**src/rtl/uart_recv2.sv**
```systemverilog
// Two-byte UART receiver: 16x oversampled 8N1 frames are collected in pairs.
// A pair is published on data1/data0 with a one-cycle valid. A bad stop bit or a missing second byte aborts the pair with a flag pulse.
module uart_recv2 #(
  parameter int GAP_MAX = 64
) (
  input  logic       clk,
  input  logic       rst,
  input  logic       in,
  output logic [7:0] data1,
  output logic [7:0] data0,
  output logic       valid,
  output logic       sgn,
  output logic       frame_err,
  output logic       timeout
);

  localparam int GW = $clog2(GAP_MAX + 1);

  typedef enum logic [2:0] {IDLE, START, DATA, STOP, WAIT} state_t;

  state_t          state;
  logic            sync1, rx_s;
  logic [3:0]      cnt;
  logic [2:0]      bit_idx;
  logic            byte_idx;
  logic [7:0]      shreg;
  logic [7:0]      held;
  logic [GW-1:0]   gap;

  // Both synchronizer flops reset high so a fresh falling edge is needed after reset.
  always_ff @(posedge clk or negedge rst) begin
    if (!rst) begin
      sync1 <= 1'b1;
      rx_s  <= 1'b1;
    end else begin
      sync1 <= in;
      rx_s  <= sync1;
    end
  end

  // NOTE: every state register uses non-blocking assignment so all branches see pre-edge values.
  always_ff @(posedge clk or negedge rst) begin
    if (!rst) begin
      state     <= IDLE;
      cnt       <= '0;
      bit_idx   <= '0;
      byte_idx  <= 1'b0;
      shreg     <= '0;
      held      <= '0;
      gap       <= '0;
      data1     <= '0;
      data0     <= '0;
      valid     <= 1'b0;
      sgn       <= 1'b0;
      frame_err <= 1'b0;
      timeout   <= 1'b0;
    end else begin
      valid     <= 1'b0;
      frame_err <= 1'b0;
      timeout   <= 1'b0;
      case (state)
        IDLE: begin
          if (!rx_s) begin
            state    <= START;
            cnt      <= '0;
            byte_idx <= 1'b0;
            sgn      <= 1'b1;
          end
        end
        START: begin
          if (cnt == 4'd7) begin
            if (rx_s) begin
              state <= IDLE;
              sgn   <= 1'b0;
            end else begin
              state   <= DATA;
              cnt     <= '0;
              bit_idx <= '0;
            end
          end else begin
            cnt <= cnt + 4'd1;
          end
        end
        DATA: begin
          // cnt wraps 15 -> 0 on its own, which also gives STOP a clean start.
          cnt <= cnt + 4'd1;
          if (cnt == 4'd15) begin
            shreg   <= {rx_s, shreg[7:1]};
            bit_idx <= bit_idx + 3'd1;
            if (bit_idx == 3'd7) state <= STOP;
          end
        end
        STOP: begin
          cnt <= cnt + 4'd1;
          if (cnt == 4'd15) begin
            if (!rx_s) begin
              frame_err <= 1'b1;
              state     <= IDLE;
              sgn       <= 1'b0;
            end else if (!byte_idx) begin
              held  <= shreg;
              gap   <= '0;
              state <= WAIT;
            end else begin
              data1 <= held;
              data0 <= shreg;
              valid <= 1'b1;
              state <= IDLE;
              sgn   <= 1'b0;
            end
          end
        end
        WAIT: begin
          if (!rx_s) begin
            state    <= START;
            cnt      <= '0;
            byte_idx <= 1'b1;
          end else if (gap == GW'(GAP_MAX - 1)) begin
            timeout <= 1'b1;
            held    <= '0;
            state   <= IDLE;
            sgn     <= 1'b0;
          end else begin
            gap <= gap + 1'b1;
          end
        end
        default: begin
          state <= IDLE;
          sgn   <= 1'b0;
        end
      endcase
    end
  end

endmodule

```
**config.mk**
```make
export PLATFORM = asap7
export DESIGN_NAME = uart_recv2
export DESIGN_NICKNAME = d
export VERILOG_FILES = /design/src/rtl/uart_recv2.sv
export SDC_FILE = /design/constraint.sdc
export NUM_CORES = 1
export LEC_CHECK = 0
export ABC_AREA = 1
export BUFFER_PORTS_ARGS = -buffer_cell BUFx2_ASAP7_75t_R
export CAP_MARGIN = 30
export CELL_PAD_IN_SITES_DETAIL_PLACEMENT = 1
export CELL_PAD_IN_SITES_GLOBAL_PLACEMENT = 2
export CORE_MARGIN = 1.5
export CORE_UTILIZATION = 28
export CORNER = TC
export CTS_CLUSTER_SIZE = 30
export DETAILED_ROUTE_END_ITERATION = 8
export PLACE_DENSITY_LB_ADDON = 0.1
export SYNTH_ARGS = -nofsm -noshare
export SYNTH_HDL_FRONTEND = slang
export SYNTH_SLANG_ARGS = --single-unit
export TNS_END_PERCENT = 100
```
**constraint.sdc**
```tcl
# times in ps, capacitances in fF
create_clock -name clk -period 640 [get_ports clk]
set_input_delay 32 -clock clk [delete_from_list [all_inputs] [get_ports clk]]
set_output_delay 32 -clock clk [all_outputs]
set_load 2 [all_outputs]
```
# --- Word level (Yosys, flattened, before mapping) ---
# Index checks and enable logic that the tools add are counted.
# Widths: inputs -> output; s select.
classes:
  add_sub_neg: 3
  mul: 0
  n_div: 0
  n_lt_le_gt_ge: 0
  eq_ne: 23
  n_shift: 0
  muxes: 51
  bitwise: 1
  reduce_logical: 15
ops:
  columns: ["operator", "count"]
  rows:
  - ["$mux 8", 5]
  - ["$mux 3", 12]
  - ["$mux 7", 5]
  - ["$ne 2x2->1 const B", 13]
  - ["$mux 1", 19]
  - ["$reduce_and 6->1", 3]
  - ["$pmux 8 s2", 1]
  - ["$pmux 3 s5", 1]
  - ["$pmux 7 s2", 1]
  - ["$pmux 4 s3", 1]
  - ["$mux 4", 2]
  - ["$reduce_and 4->1", 2]
  - ["$reduce_and 8->1", 1]
  - ["$add 7x1->7 const B", 1]
  - ["$eq 7x6->1 const B", 1]
  - ["$eq 3x2->1 const B", 2]
  - ["$eq 3x3->1 const B", 2]
  - ["$ne 3x3->1 const B", 2]
  - ["$pmux 3 s2", 1]
  - ["$reduce_bool 2->1", 3]
  - ["$pmux 1 s5", 1]
  - ["$add 4x1->4 const B", 1]
  - ["$eq 4x3->1 const B", 1]
  - ["$eq 4x4->1 const B", 1]
  - ["other kinds (10)", 11]
word_totals:
  ff_bits: 56
  latchBits: 0
  ram_bits: 0
  rom_bits: 0
  inputBits: 3
  out_inout_bits: 20
  elab_cells: 108
  n_memories: 0

# --- Depth between registers and ports, before layout ---
logic_depth:
  ltp_word: 4
  mapped_depth: 9
  depth_no_buf: 9

# --- Least setup slack after synthesis ---
# OpenSTA, ideal clock, no wires.
synth_timing:
  path_kind: "register to register"
  startpoint: "reg gap[0]"
  endpoint: "reg gap[0]"
  setup_time_ps: 23.6
  arrival_ps: 261.3
  required_ps: 616.4
  path_slack_ps: 355.2
  stages_incl_launch_ff: 10
  n_path_buf: 1
  period_less_slack_ps: 284.8
  cell_sequence: "DFFASRHQNx1 > NOR2x1 > NAND2x2 > NOR2x1 > NAND2x1 > AOI21x1 > BUFx3 > NOR2x2 > NAND2x1 > NAND2x1"
synth_via:
  elab_chain_len: 4
  elab_cells_between_ends: 7
  cone_classes: "add/sub: 1; eq/ne: 2; mux: 3; reduce/logical: 1"
synth_rtl:
  columns: ["item", "line", "source"]
  rows:
  - ["from (decl)", "28", "logic [GW-1:0] gap;"]
  - ["from (signal assigned)", "124", "gap <= gap + 1'b1;"]
  - ["$add 7x1->7", "124", null]
  - ["$mux 7", "118", "end else if (gap == GW'(GAP_MAX - 1)) begin"]
  - ["$mux 7", "114", "if (!rx_s) begin"]
  - ["$pmux 7 s2", "61", "case (state)"]
# Several ways; a longest one is shown, not always the timed one. The select of a mux whose other input is x is not followed.
# A chain may end at the register's enable or synchronous reset.

# --- Final worst setup path ---
layout_timing:
  startpoint: "reg state[2]"
  endpoint: "reg gap[2]"
layout_via:
  elab_chain_len: 3
  elab_cells_between_ends: 10
  cone_classes: "eq/ne: 7; mux: 1; reduce/logical: 2"
layout_rtl:
  columns: ["item", "line", "source"]
  rows:
  - ["from (decl)", "21", "state_t state;"]
  - ["from (signal assigned)", "44", "state <= IDLE;"]
  - ["from (signal assigned)", "64", "state <= START;"]
  - ["from (signal assigned)", "73", "state <= IDLE;"]
  - ["$eq 3x3->1 or $eq 3x2->1 (tied branches)", "61", null]
  - ["$ne 2x2->1 (no source line) or $reduce_bool 2->1 (tied branches)", null, null]
  - ["$reduce_and 6->1 (no source line)", null, null]
# Several ways; a longest one is shown, not always the timed one.

==> impl_metrics.prom <==
# TYPE chip_impl_metric gauge
chip_impl_info{name="final_common_cell",value="INVx1"} 1
chip_impl_metric{name="timing.critical_path.slowest_cell_delay",unit="ps"} 108
chip_impl_metric{name="max-vdd-ir-drop",unit="uV"} 1264
chip_impl_metric{name="globalRoute.totalOverflow",unit=""} 0
chip_impl_metric{name="wl_m4",unit="um"} 29
chip_impl_metric{name="layout-area-overhead-vs-synth",unit="%"} 14.26
chip_impl_metric{name="insertion_delay",unit="ps"} 63
chip_impl_metric{name="placed_cell_area",unit="um^2"} 51.82
chip_impl_metric{name="finalClockSkew",unit="ps"} 5.837
chip_impl_metric{name="drt-wirelength-per-cell",unit="um"} 1.659
chip_impl_metric{name="grt_util_all_layers",unit=""} 0.04391
chip_impl_metric{name="drc",unit=""} 0
chip_impl_info{name="critical_path.startpoint_type",value="register"} 1
chip_impl_metric{name="timing.critical_path.arrival",unit="ps"} 436
chip_impl_metric{name="netlist-cell-type-count",unit=""} 27
chip_impl_info{name="critical_path.slowest_cell",value="DFFASRHQNx1"} 1
chip_impl_info{name="layout.cells.most_common_list",value="INVx1, DFFASRHQNx1, TIEHIx1"} 1
chip_impl_metric{name="m2_length",unit="um"} 388
chip_impl_metric{name="htree_levels",unit=""} 2
chip_impl_info{name="crit_start",value="state[2]"} 1
chip_impl_metric{name="post-route-util",unit=""} 0.3252
chip_impl_metric{name="power.density",unit="nW/um^2"} 5570
chip_impl_metric{name="slew_limit_headroom",unit=""} 0.4135
chip_impl_metric{name="cts_inserted_buffers",unit=""} 5
chip_impl_metric{name="routabilityCongestion",unit=""} 0.5218
chip_impl_metric{name="worst_r2r_path_depth",unit=""} 7
chip_impl_metric{name="largest_net_degree_at_the_start_of_global_routing",unit=""} 57
chip_impl_metric{name="cts.path.max_buffers",unit=""} 2
chip_impl_metric{name="cts-resized-gates",unit=""} 0
chip_impl_metric{name="core_area",unit="um^2"} 162.4
chip_impl_metric{name="dp_hpwl",unit="um"} 613.3
chip_impl_info{name="critical_path_class",value="reg2reg"} 1
chip_impl_info{name="worst_setup_path_end_kind",value="register"} 1
chip_impl_metric{name="totalPowerFinal",unit="uW"} 294.1
chip_impl_metric{name="final_cell_area_excluding_filler_cells",unit="um^2"} 52.81
chip_impl_metric{name="timing.fmax",unit="GHz"} 2.563
chip_impl_info{name="clock-root-buffer",value="BUFx4"} 1
chip_impl_metric{name="data_required_time_of_the_worst_path",unit="ps"} 686
chip_impl_metric{name="port_buffers",unit=""} 22
chip_impl_metric{name="timing.final.setup_violations",unit=""} 0
chip_impl_metric{name="initialDrtViolationCount",unit=""} 47
chip_impl_metric{name="clkTransAtPathRegs",unit="ps"} 34
chip_impl_metric{name="yosys.area.top_type_share",unit=""} 0.4593
chip_impl_metric{name="period_share",unit=""} 0.6096
chip_impl_info{name="synth_top_cell_by_area",value="DFFASRHQNx1"} 1
chip_impl_info{name="class_of_the_most_critical_hold_timing_path",value="in2async"} 1
chip_impl_metric{name="synth_cells",unit=""} 340
chip_impl_info{name="r2r_start",value="state[2]"} 1
chip_impl_metric{name="fp.dieArea",unit="um^2"} 251.1
chip_impl_info{name="cts_tree",value="done"} 1
chip_impl_info{name="status",value="finished clean"} 1
chip_impl_info{name="worst_path_most_repeated_cell",value="NAND2x1"} 1
chip_impl_metric{name="maxCapViolations",unit=""} 0
chip_impl_metric{name="syn_area",unit="um^2"} 46.22
chip_impl_metric{name="m3RoutedLength",unit="um"} 414
chip_impl_metric{name="final_hold_viol_count",unit=""} 0
chip_impl_metric{name="floorplan.die.height",unit="um"} 15.85
chip_impl_metric{name="hold_slack",unit="ps"} 3.488
chip_impl_metric{name="num_antenna_cells",unit=""} 0
chip_impl_metric{name="floorplan.initialDensity",unit=""} 0.2846
chip_impl_metric{name="detail_route.wirelength",unit="um"} 848
chip_impl_info{name="synth_top_cells_by_area",value="DFFASRHQNx1, NAND2x1, NOR2x1"} 1
chip_impl_metric{name="worstMarginPinSlew",unit="ps"} 187.7
chip_impl_metric{name="via_per_inst",unit=""} 5.458
chip_impl_info{name="path_cells",value="INVx2 -> NOR3x2 -> AOI21x1 -> OAI21x1 -> NOR2x2 -> NAND2x1 -> NAND2x1"} 1
chip_impl_metric{name="yosys_warnings",unit=""} 1
chip_impl_metric{name="die_w",unit="um"} 15.85
chip_impl_metric{name="timing.critical_path.fanout_max",unit=""} 17
chip_impl_metric{name="cts.sink_count",unit=""} 56
chip_impl_metric{name="ys_seq_area_frac",unit=""} 0.4593
chip_impl_metric{name="num-nets-final",unit=""} 419
chip_impl_metric{name="post_synth.cell_area_avg",unit="um^2"} 0.1359
chip_impl_metric{name="final_layout_size_suffix_gt1_frac",unit=""} 0.1223
chip_impl_metric{name="tns",unit="ps"} 0
chip_impl_metric{name="period_minus_slack",unit="ps"} 390.1
chip_impl_metric{name="antenna_violating_nets_left",unit=""} 0
chip_impl_metric{name="p_leak",unit="nW"} 34.05
chip_impl_metric{name="io-pin-count",unit=""} 23
chip_impl_metric{name="first_pass_iters",unit=""} 4
chip_impl_metric{name="report.final.slew_viol_count",unit=""} 0
chip_impl_metric{name="grt_first_pass_wirelength",unit="um"} 1393
chip_impl_metric{name="dr_total_vias",unit=""} 2789
chip_impl_metric{name="placement_rows",unit=""} 47
chip_impl_metric{name="first_global_vias",unit=""} 2748
chip_impl_info{name="setup_repair_after_global_routing_missed_its_margin",value="no"} 1
chip_impl_metric{name="synth-seq-cells",unit=""} 56
## path summary, 6_finish.rpt
check                                end  slack (ps)
worst max-delay path              gap[2]         250
worst min-delay path            data0[1]           3
worst max register to register    gap[2]         250
worst min register to register      rx_s          41
max in group asynchronous          sync1         553
min in group clk                   sync1          18
## layer usage
layer,part of all wire,vias up,track usage
M3,0.49,54,0.08811
M1,-,1135,-
M4,0.034,16,0.01220
M7,0,-,0
M6,0,0,0
M2,0.46,1584,0.1011
M5,0.019,0,0.01198
## power breakdown
part | internal, mW | leakage (nW) | switching, mW
sequential | 0.0784 | 8.14 | 0.0176
clock | 0.0177 | 0.895 | 0.0360
combinational | 0.0420 | 25.0 | 0.102
## state kept, by name (all words and copies together), names as in the netlist
register,cells
cnt,4
shreg,8
frame_err,1
bit_idx,3
sync1,1
gap,7
data1,8
rx_s,1
valid,1
state,3
data0,8
sgn,1
byte_idx,1
held,8
timeout,1
## timing repair
item                                    in CTS  in global routing
setup buffers                                0                  0
endpoints found under the setup margin       0                  0
hold buffers                                 3                  0
hold endpoints to repair                     1                  0
## cell families after synthesis
family / Yosys count / share of synthesized area
AND/OR/NAND/NOR: 123 / 0.2672
buffers and inverters: 84 / 0.09748
flip-flops: 56 / 0.4593
other: 1 / 0.0009464
AO/OA/AOI/OAI: 76 / 0.1751
## Yosys cell counts, drive strengths merged
cell type   n
AOI22       2
AOI211      1
AOI21       6
TIEHI       1
OR3         2
AND3        7
NOR3        7
OA21        5
AO21       29
INV        71
NAND3       8
AO221       1
OR2         1
NAND2      50
NOR2       47
AND2        1
DFFASRHQN  56
OAI21      31
AO32        1
BUF        13
## critical path: cells and delay by family, from the launching register on
kind | cells | cell delay, ps
compound gates | 2 | 100
buf+inv | 1 | 44
flops | 1 | 108
simple gates | 4 | 119
## stage by stage
step	worst slack, ps	cells
2_1_floorplan	355.2	395
3_3_place_gp	246.5	500
3_5_place_dp	240.7	500
4_1_cts	244.5	511
5_1_grt	226.3	511
6_report	249.9	511
## final cells by class
cell class                 instances  area (um^2)
clock buffer                       6       0.5832
multi-input combinational        199        20.44
tie                               56        2.449
timing repair buffer              27        1.997
clock inverter                     2       0.1895
inverter                          71        3.178
sequential                        56        21.23
fill                             943        109.6
tap                               94        2.741
Note: power is estimated with default switching activity, not from simulation.
